File: config.mk
export PLATFORM = asap7
export DESIGN_NAME = axi_burst_addr_gen
export DESIGN_NICKNAME = d
export VERILOG_FILES = /design/src/rtl/axi_burst_addr_gen_pkg.sv /design/src/rtl/axi_burst_next_addr.sv /design/src/rtl/axi_burst_addr_gen.sv
export SDC_FILE = /design/constraint.sdc
export NUM_CORES = 1
export LEC_CHECK = 0
export BUFFER_PORTS_ARGS = -buffer_cell BUFx2_ASAP7_75t_R
export CAP_MARGIN = 20
export CORE_MARGIN = 1
export CORE_UTILIZATION = 54
export CORNER = WC
export DETAILED_ROUTE_END_ITERATION = 12
export GPL_TIMING_DRIVEN = 1
export PLACE_DENSITY = 0.75
export SYNTH_ARGS = -nofsm -noshare
export SYNTH_HDL_FRONTEND = slang
export SYNTH_SLANG_ARGS = --single-unit
export TNS_END_PERCENT = 1
File: constraint.sdc
# times in ps, capacitances in fF
create_clock -name clk_i -period 1260 [get_ports clk_i]
set_input_delay 378 -clock clk_i [delete_from_list [all_inputs] [get_ports clk_i]]
set_output_delay 378 -clock clk_i [all_outputs]
set_load 3 [all_outputs]
File: src/rtl/axi_burst_addr_gen_pkg.sv
// Shared AXI types plus the burst helper constants and wrap-window functions.
// Latency: none, types and pure functions only.
// Backpressure: not applicable.
package axi_burst_addr_gen_pkg;

    typedef enum logic [2:0] {
        AXI_SIZE_1B   = 3'd0,
        AXI_SIZE_2B   = 3'd1,
        AXI_SIZE_4B   = 3'd2,
        AXI_SIZE_8B   = 3'd3,
        AXI_SIZE_16B  = 3'd4,
        AXI_SIZE_32B  = 3'd5,
        AXI_SIZE_64B  = 3'd6,
        AXI_SIZE_128B = 3'd7
    } axi_burst_size;

    typedef enum logic [1:0] {
        AXI_BURST_FIXED = 2'b00,
        AXI_BURST_INCR  = 2'b01,
        AXI_BURST_WRAP  = 2'b10,
        AXI_BURST_RSVD  = 2'b11
    } axi_burst_type;

    typedef enum logic [1:0] {
        AXI_RESP_OKAY   = 2'b00,
        AXI_RESP_EXOKAY = 2'b01,
        AXI_RESP_SLVERR = 2'b10,
        AXI_RESP_DECERR = 2'b11
    } axi_response;

    localparam int AXI_4KB_PAGE_BITS  = 12;
    localparam int AXI_MAX_WRAP_BEATS = 16;

    // A legal wrap window is at most 16 beats x 128 bytes = 2KB, so it never
    // leaves its 4KB page: only the in-page offset bits take part in wrapping.
    typedef logic [AXI_4KB_PAGE_BITS-1:0] page_ofs_t;

    // Size of the wrap window in bytes: bytes_per_beat * (len + 1).
    function automatic page_ofs_t calc_wrap_bytes(input logic [2:0] size,
                                                  input logic [7:0] len);
        return ({4'b0000, len} + 12'd1) << size;
    endfunction

    // In-page offset of the wrap window's lower boundary for a given address.
    function automatic page_ofs_t calc_wrap_lower(input page_ofs_t addr,
                                                  input logic [2:0] size,
                                                  input logic [7:0] len);
        return addr & ~(calc_wrap_bytes(size, len) - 12'd1);
    endfunction

endpackage

File: src/rtl/axi_burst_next_addr.sv
// Combinational next-beat address for FIXED, INCR and WRAP bursts.
// Latency: purely combinational.
// Backpressure: none, the caller decides when to take the new address.
module axi_burst_next_addr
    import axi_burst_addr_gen_pkg::*;
#(
    parameter int ADDR_WIDTH = 32,
    parameter int LEN_WIDTH  = 8
) (
    input  logic [ADDR_WIDTH-1:0] cur_addr,
    input  logic [ADDR_WIDTH-1:0] start_addr,
    input  logic [2:0]            size,
    input  logic [LEN_WIDTH-1:0]  len,
    input  logic [1:0]            burst,
    output logic [ADDR_WIDTH-1:0] next_addr
);

    localparam int PB = AXI_4KB_PAGE_BITS;
    localparam logic [ADDR_WIDTH-1:0] ONE = 1;

    logic [ADDR_WIDTH-1:0] bytes;
    logic [ADDR_WIDTH-1:0] incr_next;
    logic [7:0]            len8;
    page_ofs_t             wrap_lo;
    page_ofs_t             wrap_bytes;
    page_ofs_t             wrap_next;

    // Only wrap lengths up to 16 beats are legal, so 8 bits of len suffice.
    assign len8       = 8'(len);
    assign bytes      = ONE << size;
    // Aligning first makes an unaligned start land on the next aligned beat.
    assign incr_next  = (cur_addr & ~(bytes - ONE)) + bytes;
    assign wrap_lo    = calc_wrap_lower(start_addr[PB-1:0], size, len8);
    assign wrap_bytes = calc_wrap_bytes(size, len8);
    assign wrap_next  = cur_addr[PB-1:0] + bytes[PB-1:0];

    // Select the next address by burst type; reserved types hold the address.
    always_comb begin
        next_addr = cur_addr;
        case (axi_burst_type'(burst))
            AXI_BURST_INCR: next_addr = incr_next;
            AXI_BURST_WRAP: next_addr = {start_addr[ADDR_WIDTH-1:PB],
                                         (wrap_next == wrap_lo + wrap_bytes) ? wrap_lo : wrap_next};
            default:        next_addr = cur_addr;
        endcase
    end

endmodule

File: src/rtl/axi_burst_addr_gen.sv
// Expands one AXI address command into per-beat addr/lane/idx/last/resp; optional 4KB check: AXI_BURST_4KB_CHECK_EN.
// Latency: first beat valid the cycle after cmd acceptance; one beat per cycle while beat_ready_i is high.
// Backpressure: beat outputs hold while beat_ready_i is low; cmd_ready_o is low for the whole burst.
module axi_burst_addr_gen
    import axi_burst_addr_gen_pkg::*;
#(
    parameter int ADDR_WIDTH = 32,
    parameter int DATA_WIDTH = 64,
    parameter int ID_WIDTH   = 4,
    parameter int LEN_WIDTH  = 8,
    localparam int LANE_W    = (DATA_WIDTH > 8) ? $clog2(DATA_WIDTH / 8) : 1
) (
    input  logic                  clk_i,
    input  logic                  rst_i,
    input  logic                  cmd_valid_i,
    output logic                  cmd_ready_o,
    input  logic [ADDR_WIDTH-1:0] cmd_addr_i,
    input  logic [LEN_WIDTH-1:0]  cmd_len_i,
    input  logic [2:0]            cmd_size_i,
    input  logic [1:0]            cmd_burst_i,
    input  logic [ID_WIDTH-1:0]   cmd_id_i,
    output logic                  beat_valid_o,
    input  logic                  beat_ready_i,
    output logic [ADDR_WIDTH-1:0] beat_addr_o,
    output logic [LANE_W-1:0]     beat_lane_o,
    output logic [LEN_WIDTH-1:0]  beat_idx_o,
    output logic [ID_WIDTH-1:0]   beat_id_o,
    output logic                  beat_last_o,
    output logic [1:0]            beat_resp_o,
    output logic                  busy_o
);

    localparam logic [0:0] ST_IDLE  = 1'b0;
    localparam logic [0:0] ST_BURST = 1'b1;

    localparam logic [2:0]            MAX_SIZE = 3'($clog2(DATA_WIDTH / 8));
    localparam logic [ADDR_WIDTH-1:0] ONE      = 1;
    localparam logic [LEN_WIDTH:0]    BEAT_ONE = 1;
    localparam logic [LEN_WIDTH:0]    WRAP_MAX = (LEN_WIDTH + 1)'(AXI_MAX_WRAP_BEATS);

    logic [0:0]            state_q;
    logic [ADDR_WIDTH-1:0] addr_q;
    logic [ADDR_WIDTH-1:0] start_q;
    logic [LEN_WIDTH-1:0]  len_q;
    logic [LEN_WIDTH-1:0]  idx_q;
    logic [2:0]            size_q;
    logic [1:0]            burst_q;
    logic [ID_WIDTH-1:0]   id_q;
    logic                  err_q;

    logic [ADDR_WIDTH-1:0] next_addr;
    logic [ADDR_WIDTH-1:0] cmd_bytes;
    logic [LEN_WIDTH:0]    cmd_beats;
    logic                  cmd_is_wrap;
    logic                  cmd_illegal;
    logic                  beat_last;

    axi_burst_next_addr #(
        .ADDR_WIDTH (ADDR_WIDTH),
        .LEN_WIDTH  (LEN_WIDTH)
    ) u_next_addr (
        .cur_addr   (addr_q),
        .start_addr (start_q),
        .size       (size_q),
        .len        (len_q),
        .burst      (burst_q),
        .next_addr  (next_addr)
    );

    assign cmd_bytes   = ONE << cmd_size_i;
    assign cmd_beats   = (LEN_WIDTH + 1)'(cmd_len_i) + BEAT_ONE;
    assign cmd_is_wrap = (axi_burst_type'(cmd_burst_i) == AXI_BURST_WRAP);

`ifdef AXI_BURST_4KB_CHECK_EN
    logic [ADDR_WIDTH-1:0] cmd_end;
    logic                  cmd_page_cross;
    // Last byte of the burst measured from the aligned start, modulo the address space.
    assign cmd_end        = (cmd_addr_i & ~(cmd_bytes - ONE))
                          + ((ADDR_WIDTH'(cmd_len_i) + ONE) << cmd_size_i) - ONE;
    assign cmd_page_cross = (axi_burst_type'(cmd_burst_i) == AXI_BURST_INCR) &&
                            (cmd_end[ADDR_WIDTH-1:AXI_4KB_PAGE_BITS] !=
                             cmd_addr_i[ADDR_WIDTH-1:AXI_4KB_PAGE_BITS]);
`else
    logic cmd_page_cross;
    assign cmd_page_cross = 1'b0;
`endif

    // Burst-wide legality, evaluated on the command as presented at acceptance.
    always_comb begin
        cmd_illegal = 1'b0;
        if (cmd_size_i > MAX_SIZE)
            cmd_illegal = 1'b1;
        if (axi_burst_type'(cmd_burst_i) == AXI_BURST_RSVD)
            cmd_illegal = 1'b1;
        if (cmd_is_wrap && ((cmd_beats < 2) || (cmd_beats > WRAP_MAX) ||
                            ((cmd_beats & (cmd_beats - BEAT_ONE)) != '0)))
            cmd_illegal = 1'b1;
        if (cmd_is_wrap && ((cmd_addr_i & (cmd_bytes - ONE)) != '0))
            cmd_illegal = 1'b1;
        if (cmd_page_cross)
            cmd_illegal = 1'b1;
    end

    assign beat_last = (idx_q == len_q);

    // Command capture, beat stepping and the IDLE/BURST state machine.
    always_ff @(posedge clk_i or posedge rst_i) begin
        if (rst_i) begin
            state_q <= ST_IDLE;
            addr_q  <= '0;
            start_q <= '0;
            len_q   <= '0;
            idx_q   <= '0;
            size_q  <= '0;
            burst_q <= '0;
            id_q    <= '0;
            err_q   <= 1'b0;
        end else begin
            case (state_q)
                ST_IDLE: begin
                    if (cmd_valid_i) begin
                        state_q <= ST_BURST;
                        addr_q  <= cmd_addr_i;
                        start_q <= cmd_addr_i;
                        len_q   <= cmd_len_i;
                        idx_q   <= '0;
                        size_q  <= cmd_size_i;
                        burst_q <= cmd_burst_i;
                        id_q    <= cmd_id_i;
                        err_q   <= cmd_illegal;
                    end
                end
                default: begin
                    if (beat_ready_i) begin
                        if (beat_last) begin
                            state_q <= ST_IDLE;
                        end else begin
                            idx_q <= idx_q + 1'b1;
                            // Errored bursts keep reporting the command address.
                            if (!err_q)
                                addr_q <= next_addr;
                        end
                    end
                end
            endcase
        end
    end

    assign cmd_ready_o  = (state_q == ST_IDLE);
    assign busy_o       = (state_q == ST_BURST);
    assign beat_valid_o = (state_q == ST_BURST);
    assign beat_addr_o  = addr_q;
    assign beat_lane_o  = (DATA_WIDTH > 8) ? addr_q[LANE_W-1:0] : '0;
    assign beat_idx_o   = idx_q;
    assign beat_id_o    = id_q;
    // Gated by state so the idle/reset value of last is 0.
    assign beat_last_o  = (state_q == ST_BURST) && beat_last;
    assign beat_resp_o  = err_q ? AXI_RESP_SLVERR : AXI_RESP_OKAY;

endmodule

==> results.toml, run 1 <==
[clocking]
clock-sinks = 91
clockBufferDepth = 2
cts_tree = "built"
cts-buffers-inserted = 9
cts.htree.levels = 3
clk_latency_ps = 100
ctsHoldBuffers = 0
cts-root-buf = "BUFx4"
cts_resized = 0
path_clk_slew_ps = 43

[detailed_routing]
vias_per_cell = 7.87
drt.antenna.violating_nets = 0
drtIter0Drc = 174
vias = 9297
first_pass_iters = 4
wl_m3_microns = 1280
drc = 0
top_layer_used = "M5"
dr_wl_m4_microns = 321
wl_m2_microns = 980
wl_per_cell_microns = 2.24
drt_wl_total_microns = 2640

[worst_setup_path]
startpoint_type = "flip-flop"
reg2regPathDepth = 19
setup.worst_path.class = "flip-flop to flip-flop"
critPathArrivalTime_ps = 1282
crit_required_ps = 1324
r2r_slack_ps = 42
rr_startpoint = "size_q[2]$_DFFE_PP0P_"
cp_max_fo = 6
worstSetupEndpointType = "flip-flop"
timing.rr.end = "beat_addr_o[31]$_DFFE_PP0P_"

[timing]
max_freq_mhz = 821
rsz0062_at_grt = "false"
finClkSkew_ps = 8.37
setup_viol = 0
period_minus_slack_ps = 1218
final-hold-violation-count = 0
tightestPinTransition_ps = 267
setup_tns_ps = 0
drv_slew = 0
setup_ws_ps = 42.4
finalCritPeriodShare_pct = 96.6
relSlewSlack_pct = 16.5

[logic_synthesis]
yosysTopAreaCell = "DFFASRHQNx1"
yosys.area.top_type_share_pct = 28.8
ys_types = 47
async_flop_share_pct = 100
syn_area_per_cell_sq_um = 0.129
synth_most_common_cell = "DFFASRHQNx1"
yosysWarnings = 1
ys_seq_elements = 91
synth-seq-area-share_pct = 28.8
syn_area_sq_um = 120
synth_commonest_cells = "DFFASRHQNx1 (91), OA21x2 (81), AO21x1 (76), INVx1 (74), NAND2x1 (63)"
synthFlopType = "DFFASRHQNx1"
synthTopCellsByArea = "DFFASRHQNx1 (29%), OA21x2 (6.9%), XNOR2x2 (6.8%)"
synth_cells = 926

[hold_path]
min_to = "start_q[31]$_DFFE_PP0P_"
hold_start = "start_q[31]$_DFFE_PP0P_"
hold_depth = 1
worst_hold_path_type = "flip-flop to flip-flop"

[die]
fp.dieH_microns = 16.9
die_width_microns = 16.9
die_area_sq_um = 285
rows = 54
initial_core_util_pct = 55.3
coreArea_sq_um = 217
ioPinCount = 106

[run]
maxCapViolations = 0

[power]
power.leakage_nw = 1320
p_per_area_nw_per_um2 = 4000
ir_drop_uv = 1280
finalPower_w = 0.000525

[placed_design]
port_buffers = 104
pre_cts_ws_ps = 28.2
dp_hpwl_microns = 1950
gp_congestion = 0.576
placed_area_sq_um = 129

[outcome]
status = "complete, no violations"

[final_layout]
final_util_pct = 60.5
area_delta_synth_final_pct = 9.45
drive_above_1_share_pct = 38.2
n_fill_cell = 1155
diodes = 0
nets = 1126
fin_area_sq_um = 131

[global_route]
grt_max_degree = 60
grt_use_total_pct = 11.1
gr-total-overflow = 0
grt_pass1_wl_microns = 4100
grt_pass1_vias = 8280
-- kinds of logic (layout without fill, tap and decap cells) --
family                     Yosys count  count (layout)  share of synthesized area (%)
AOI/OAI and AO/OA                  292             292                           28.9
xor gates and xnor gates            59              59                           7.94
adders and majority gates            9               9                           1.23
buffers and inverters              154             211                           8.22
DFF                                 91              91                           28.8
other                                2              92                         0.0730
and+or+nand+nor                    319             319                           24.8
-- state kept, by name, summed over array words and instances (netlist names) --
register,cells
size_q,3
len_q,8
beat_idx_o,8
beat_id_o,4
beat_addr_o,32
burst_q,2
start_q,32
err_q,1
beat_valid_o,1
-- area by class of cell --
cell class | instances | area [sq um] | area share (%)
Multi-Input combinational cell | 679 | 75.3 | 57.5
Sequential cell | 91 | 34.5 | 26.3
Timing Repair Buffer | 122 | 8.92 | 6.81
Tie cell | 92 | 4.02 | 3.07
Inverter | 74 | 3.30 | 2.51
Tap cell | 108 | 3.15 | 2.40
Clock buffer | 10 | 1.09 | 0.834
Clock inverter | 5 | 0.758 | 0.578
-- power breakdown --
part / switching [W] / leakage (nW) / internal (W)
clock network: 0.0000257 / 27.8 / 0.0000145
logic: 0.000175 / 1070 / 0.000180
registers: 0.0000316 / 226 / 0.0000963
total: 0.000233 / 1320 / 0.000291
-- metal layers --
metal,up-vias,track usage [%]
M5,0,1.96
M2,5176,26.6
M6,0,0
M7,-,0
M1,3431,-
M4,68,3.41
M3,622,22.2
-- stage by stage --
step	std cells	hold slack, ps
after global routing	1181	87.3
after floorplan	1016	80.4
after CTS	1179	85.3
after global placement	1164	85.9
final	1181	87.7
after detailed placement	1164	84.3
-- layout by cell type (no fill, tap or decap), drive strengths merged, types with 6 or more instances in the layout --
master     synthesis  layout
AND2              30      30
AO21              76      76
AOI22              7       7
AND5               8       8
OAI21             28      28
AOI21             12      12
AO32              11      11
NAND2             64      64
BUF               80     132
NOR2              40      40
DFFASRHQN         91      91
NOR3               6       6
XNOR2             54      54
OR2               47      47
AO22               6       6
AOI211             8       8
OA21              81      81
OR4               16      16
AO211              6       6
AND3              35      35
INV               74      78
TIEHI              1      91
NAND3              6       6
OA211             23      23
AO221              9       9
AND4              16      16
OR3               46      46
OA31               8       8
-- how the worst max path moves through the flow --
stage	from	to	slack, ps
6_report	size_q[2]$_DFFE_PP0P_	beat_addr_o[31]$_DFFE_PP0P_	42
3_3_place_gp	size_q[2]$_DFFE_PP0P_	beat_addr_o[31]$_DFFE_PP0P_	44
2_1_floorplan	size_q[1]$_DFFE_PP0P_	beat_addr_o[31]$_DFFE_PP0P_	2
5_1_grt	size_q[2]$_DFFE_PP0P_	beat_addr_o[31]$_DFFE_PP0P_	13
4_1_cts	size_q[2]$_DFFE_PP0P_	beat_addr_o[31]$_DFFE_PP0P_	23
3_5_place_dp	size_q[2]$_DFFE_PP0P_	beat_addr_o[31]$_DFFE_PP0P_	28
-- critical path, stage by stage (launching register included) --
cell and delay, ps:
DFFASRHQNx1 103, NAND2x1 35, AO21x1 48, OR2x2 48
OA21x2 39, OA21x2 36, OA33x2 68, FAx1 78
AO22x1 65, AOI221x1 44, AO211x2 53, OR5x1 96
OR5x1 91, OR2x2 53, OR5x1 99, OR3x1 69
OR3x1 56, XNOR2x2 42, AO21x1 33, AOI221x1 22
-- timing repair --
action,in CTS,in global routing
hold endpoints to repair,0,0
setup endpoints to repair,0,2
setup buffers,0,2
(Power assumes the default switching activity.)
==> run 2: changes to the inputs <==
--- a/config.mk
+++ b/config.mk
@@ -9,2 +9,3 @@
 export CAP_MARGIN = 20
+export CORE_ASPECT_RATIO = 1.25
 export CORE_MARGIN = 1
--- a/constraint.sdc
+++ b/constraint.sdc
@@ -4,2 +4,2 @@
 set_output_delay 378 -clock clk_i [all_outputs]
-set_load 3 [all_outputs]
+set_load 10 [all_outputs]
==> results.toml, run 2 (same netlist as run 1, synthesis figures left out) <==
[outcome]
status = "complete, no violations"

[detailed_routing]
drtIter0Drc = 283
first_pass_iters = 4
drt.antenna.violating_nets = 0
drc = 0
vias = 9399
wl_per_cell_microns = 2.29
drt_wl_total_microns = 2730
vias_per_cell = 7.89

[final_layout]
diodes = 0
nets = 1125
n_fill_cell = 1239
area_delta_synth_final_pct = 9.40
final_common_cell = "BUFx2"
drive_above_1_share_pct = 38.0
layout_common_cells = "BUFx2 (118), DFFASRHQNx1 (91), TIEHIx1 (91), OA21x2 (81), AO21x1 (76)"

[timing]
rsz0062_at_grt = "false"
setup_tns_ps = 0
drv_slew = 0
setup_viol = 0
relSlewSlack_pct = 23.4
final-hold-violation-count = 0
max_freq_mhz = 845
period_minus_slack_ps = 1184
finClkSkew_ps = 6.87
finalCritPeriodShare_pct = 94.0
tightestPinTransition_ps = 245

[worst_setup_path]
cp_max_fo = 5
setup.worst_path.class = "flip-flop to flip-flop"
crit_buf_inv = 0
path_common_cell = "OR5x1"
path_cells = "NAND2x1 > AO21x1 > OR2x2 > OA21x2 > OA21x2 > OA33x2 > FAx1 > AO22x1 > AOI221x1 > AO211x2 > OR5x1 > OR5x1 > OR2x2 > OR5x1 > OR3x1 > OR3x1 > XNOR2x2 > AO21x1 > AOI221x1"
startpoint_type = "flip-flop"
worstSetupEndpointType = "flip-flop"
cpPeakStageDelay_ps = 97
critPathArrivalTime_ps = 1247
cp_top_family = "simple AND/OR/NAND/NOR gates"
cp_slowest_cell = "DFFASRHQNx1"
crit_required_ps = 1323

[hold_path]
worst_hold_path_type = "flip-flop to flip-flop"

[power]
finalPower_w = 0.000567
switchingPower_w = 0.000275
p_seq_share_pct = 22.6
power.leakage_nw = 1320
ir_drop_uv = 1720
switching_share_pct = 48.5
clockPowerShare_pct = 6.2
p_per_area_nw_per_um2 = 4330
p_int_w = 0.000290
comb_power_share_pct = 71.2

[placed_design]
port_buffers = 104
dp_hpwl_microns = 2040
gp_congestion = 0.597

[clocking]
clock-sinks = 91
cts-buffers-inserted = 9
postCtsSetupBuffers = 0
clockBufferDepth = 2
cts_resized = 0
cts.htree.levels = 3
ctsHoldBuffers = 0
path_clk_slew_ps = 40
cts_tree = "built"
cts-root-buf = "BUFx4"
clk_latency_ps = 97

[global_route]
grt_pass1_vias = 8436
grt_max_degree = 62
grt_use_total_pct = 11.8
grt_pass1_wl_microns = 4280
gr-total-overflow = 0

[run]
maxCapViolations = 0

[die]
coreArea_sq_um = 219
initial_core_util_pct = 54.7
die_width_microns = 15.3
rows = 61
fp.dieH_microns = 18.7
die_area_sq_um = 286
ioPinCount = 106
[run 2: changes by cell type in the layout (fill, tap and decap cells not counted), sizes merged]
cell,delta
INV,-2
CKINVDC,-1
[run 2: worst reg2reg max path, stage delays in order (launching register included)]
cell	delay, ps
DFFASRHQNx1	97
NAND2x1	35
AO21x1	49
OR2x2	48
OA21x2	40
OA21x2	36
OA33x2	66
FAx1	60
AO22x1	59
AOI221x1	46
AO211x2	54
OR5x1	94
OR5x1	91
OR2x2	54
OR5x1	97
OR3x1	69
OR3x1	57
XNOR2x2	42
AO21x1	33
AOI221x1	22
[run 2: path summary, 6_finish.rpt]
path / cells after the start / start / to / slack (ps)
worst max-delay path: 19 / size_q[1]$_DFFE_PP0P_ / beat_addr_o[31]$_DFFE_PP0P_ / 76
worst min-delay path: 1 / start_q[31]$_DFFE_PP0P_ / start_q[31]$_DFFE_PP0P_ / 85
worst max register to register: 19 / size_q[1]$_DFFE_PP0P_ / beat_addr_o[31]$_DFFE_PP0P_ / 76
worst min register to register: 1 / start_q[31]$_DFFE_PP0P_ / start_q[31]$_DFFE_PP0P_ / 85
max in group asynchronous: 3 / rst_i / start_q[18]$_DFFE_PP0P_ / 701
min in group asynchronous: 2 / rst_i / beat_idx_o[3]$_DFFE_PP0P_ / 323
[run 2: final cells by class]
cell class	count	area, sq um	area share (%)
multi-input cells	679	75.3	57.5
flip-flops and latches	91	34.5	26.3
repair buffers	121	8.97	6.84
tie cells	92	4.02	3.07
well taps	122	3.56	2.72
inverters	74	3.30	2.52
clock buffers	11	1.17	0.890
clock inverters	2	0.175	0.134
[run 2: power groups by stage]
stage	sequential, W	clock [W]	combinational [W]
5_1_grt	0.000130	0.0000373	0.000418
4_1_cts	0.000128	0.0000353	0.000402
3_3_place_gp	0.000129	0	0.000399
3_5_place_dp	0.000130	0	0.000400
6_report	0.000128	0.0000350	0.000404
2_1_floorplan	0.000121	0	0.000366
[run 2: layer usage]
layer,wire length (microns),vias up,GRT usage (%)
M6,0,0,0
M4,280,109,2.78
M7,0,-,0
M2,910,5180,26.2
M1,-,3425,-
M5,113,0,3.43
M3,1430,685,24.9
[run 2: metrics by stage]
stage / setup slack, ps / util (%) / area [sq um] / hold slack, ps / std cells
after floorplan: 0.830 / - / 124 / 80.4 / 1016
after global placement: 99.3 / 59.3 / 130 / 83.3 / 1179
after detailed placement: 87.1 / 59.3 / 130 / 84.7 / 1179
after CTS: 80.2 / 59.9 / 131 / 84.2 / 1192
after global routing: 45.0 / 59.9 / 131 / 87.6 / 1192
final: 76.1 / 59.9 / 131 / 84.7 / 1192
==> run 3: changes to the inputs <==
Settings changed: CTS_BUF_LIST set to BUFx4_ASAP7_75t_R BUFx8_ASAP7_75t_R BUFx16f_ASAP7_75t_R.
==> results.toml, run 3 (same netlist as run 1, synthesis figures left out) <==
[clocking]
clock-sinks = 91
cts-root-buf = "BUFx4"
cts.htree.levels = 3
ctsHoldBuffers = 0
clk_latency_ps = 98
cts_tree = "built"
postCtsSetupBuffers = 0
cts-buffers-inserted = 9
path_clk_slew_ps = 41
clockBufferDepth = 2
cts_resized = 0

[outcome]
status = "complete, no violations"

[die]
fp.dieH_microns = 18.7
ioPinCount = 106
rows = 61
die_area_sq_um = 286
coreArea_sq_um = 219
die_width_microns = 15.3
initial_core_util_pct = 54.7

[hold_path]
hold_start = "start_q[31]$_DFFE_PP0P_"
hold_depth = 1
min_to = "start_q[31]$_DFFE_PP0P_"
worst_hold_path_type = "flip-flop to flip-flop"

[power]
p_int_w = 0.000291
switchingPower_w = 0.000276
ir_drop_uv = 1730
comb_power_share_pct = 71.1
switching_share_pct = 48.5
clockPowerShare_pct = 6.3
power.leakage_nw = 1320
p_per_area_nw_per_um2 = 4330
p_seq_share_pct = 22.6

[final_layout]
diodes = 0
drive_above_1_share_pct = 38.0
final_common_cell = "BUFx2"
fin_area_sq_um = 131
area_delta_synth_final_pct = 9.42
nets = 1125
layout_common_cells = "BUFx2 (117), DFFASRHQNx1 (91), TIEHIx1 (91), OA21x2 (81), AO21x1 (76)"

[global_route]
grt_pass1_vias = 8436
use_m4_pct = 2.78
gr-total-overflow = 0
grt_max_degree = 62
grt.m3_usage_pct = 24.9
grt_use_total_pct = 11.8
top_usage_layer = "M2"
grt_pass1_wl_microns = 4290
grtUsagem2_pct = 26.2

[detailed_routing]
drt_wl_total_microns = 2740
drt.antenna.violating_nets = 0
drc = 0
vias_per_cell = 7.84
first_pass_iters = 4
drtIter0Drc = 255
wl_per_cell_microns = 2.30
vias = 9350

[worst_setup_path]
timing.rr.end = "beat_addr_o[31]$_DFFE_PP0P_"
critPathArrivalTime_ps = 1248
crit_required_ps = 1324
cp_max_fo = 5
worstSetupEndpointType = "flip-flop"
rr_startpoint = "size_q[1]$_DFFE_PP0P_"
setup.worst_path.class = "flip-flop to flip-flop"
startpoint_type = "flip-flop"
reg2regPathDepth = 19
r2r_slack_ps = 76

[placed_design]
pre_cts_ws_ps = 87.1
dp_hpwl_microns = 2040
placed_area_sq_um = 130
port_buffers = 104
gp_congestion = 0.597

[timing]
finalCritPeriodShare_pct = 94.0
setup_viol = 0
setup_tns_ps = 0
drv_slew = 0
period_minus_slack_ps = 1184
whs_ps = 85.5
setup_ws_ps = 76.0
final-hold-violation-count = 0
finClkSkew_ps = 7.00
relSlewSlack_pct = 22.8
max_freq_mhz = 845
rsz0062_at_grt = "false"
tightestPinTransition_ps = 247

[run]
maxCapViolations = 0
==> run 3: cell count changes in the layout (fill, tap and decap cells not counted) <==
cell   before  now
BUFx4       9   10
BUFx2     118  117
==> run 3: worst max-delay path, stage by stage (launching register included) <==
cell	delay, ps
DFFASRHQNx1	97
NAND2x1	35
AO21x1	49
OR2x2	48
OA21x2	39
OA21x2	36
OA33x2	66
FAx1	60
AO22x1	59
AOI221x1	46
AO211x2	53
OR5x1	93
OR5x1	91
OR2x2	53
OR5x1	97
OR3x1	69
OR3x1	57
XNOR2x2	42
AO21x1	33
AOI221x1	22
==> run 3: worst max-delay path by stage <==
| stage | from | end | slack [ps] | cells after the start |
|---|---|---|---|---|
| 4_1_cts | size_q[1]$_DFFE_PP0P_ | beat_addr_o[31]$_DFFE_PP0P_ | 80 | 19 |
| 5_1_grt | size_q[1]$_DFFE_PP0P_ | beat_addr_o[31]$_DFFE_PP0P_ | 45 | 19 |
| 3_5_place_dp | size_q[1]$_DFFE_PP0P_ | beat_addr_o[31]$_DFFE_PP0P_ | 87 | 19 |
| 6_report | size_q[1]$_DFFE_PP0P_ | beat_addr_o[31]$_DFFE_PP0P_ | 76 | 19 |
| 2_1_floorplan | size_q[1]$_DFFE_PP0P_ | beat_addr_o[31]$_DFFE_PP0P_ | 0.8 | 23 |
| 3_3_place_gp | size_q[1]$_DFFE_PP0P_ | beat_addr_o[31]$_DFFE_PP0P_ | 99 | 19 |
==> run 3: layout make-up <==
type / instances / area (sq um)
fill: 1239 / 87.7
multi-input combinational: 679 / 75.3
sequential: 91 / 34.5
timing repair buffer: 121 / 8.97
tie: 92 / 4.02
tap: 122 / 3.56
inverter: 74 / 3.30
clock buffer: 11 / 1.20
clock inverter: 2 / 0.175
==> run 3: per-stage QoR <==
stage	total power (W)	std cells	utilization, %
2_1_floorplan	0.000487	1016	-
3_3_place_gp	0.000528	1179	59.3
3_5_place_dp	0.000530	1179	59.3
4_1_cts	0.000566	1192	59.9
5_1_grt	0.000587	1192	59.9
6_report	0.000568	1192	59.9
==> run 3: metal layers <==
metal / wire (microns) / vias to the layer above
M5: 102 / 0
M4: 272 / 103
M3: 1440 / 672
M7: 0 / -
M6: 0 / 0
M2: 924 / 5150
M1: - / 3425
==> run 3: power groups by stage <==
stage | clock, W | sequential [W] | combinational (W)
2_1_floorplan | 0 | 0.000121 | 0.000366
3_3_place_gp | 0 | 0.000129 | 0.000399
3_5_place_dp | 0 | 0.000130 | 0.000400
4_1_cts | 0.0000358 | 0.000128 | 0.000402
5_1_grt | 0.0000378 | 0.000130 | 0.000418
6_report | 0.0000356 | 0.000128 | 0.000404
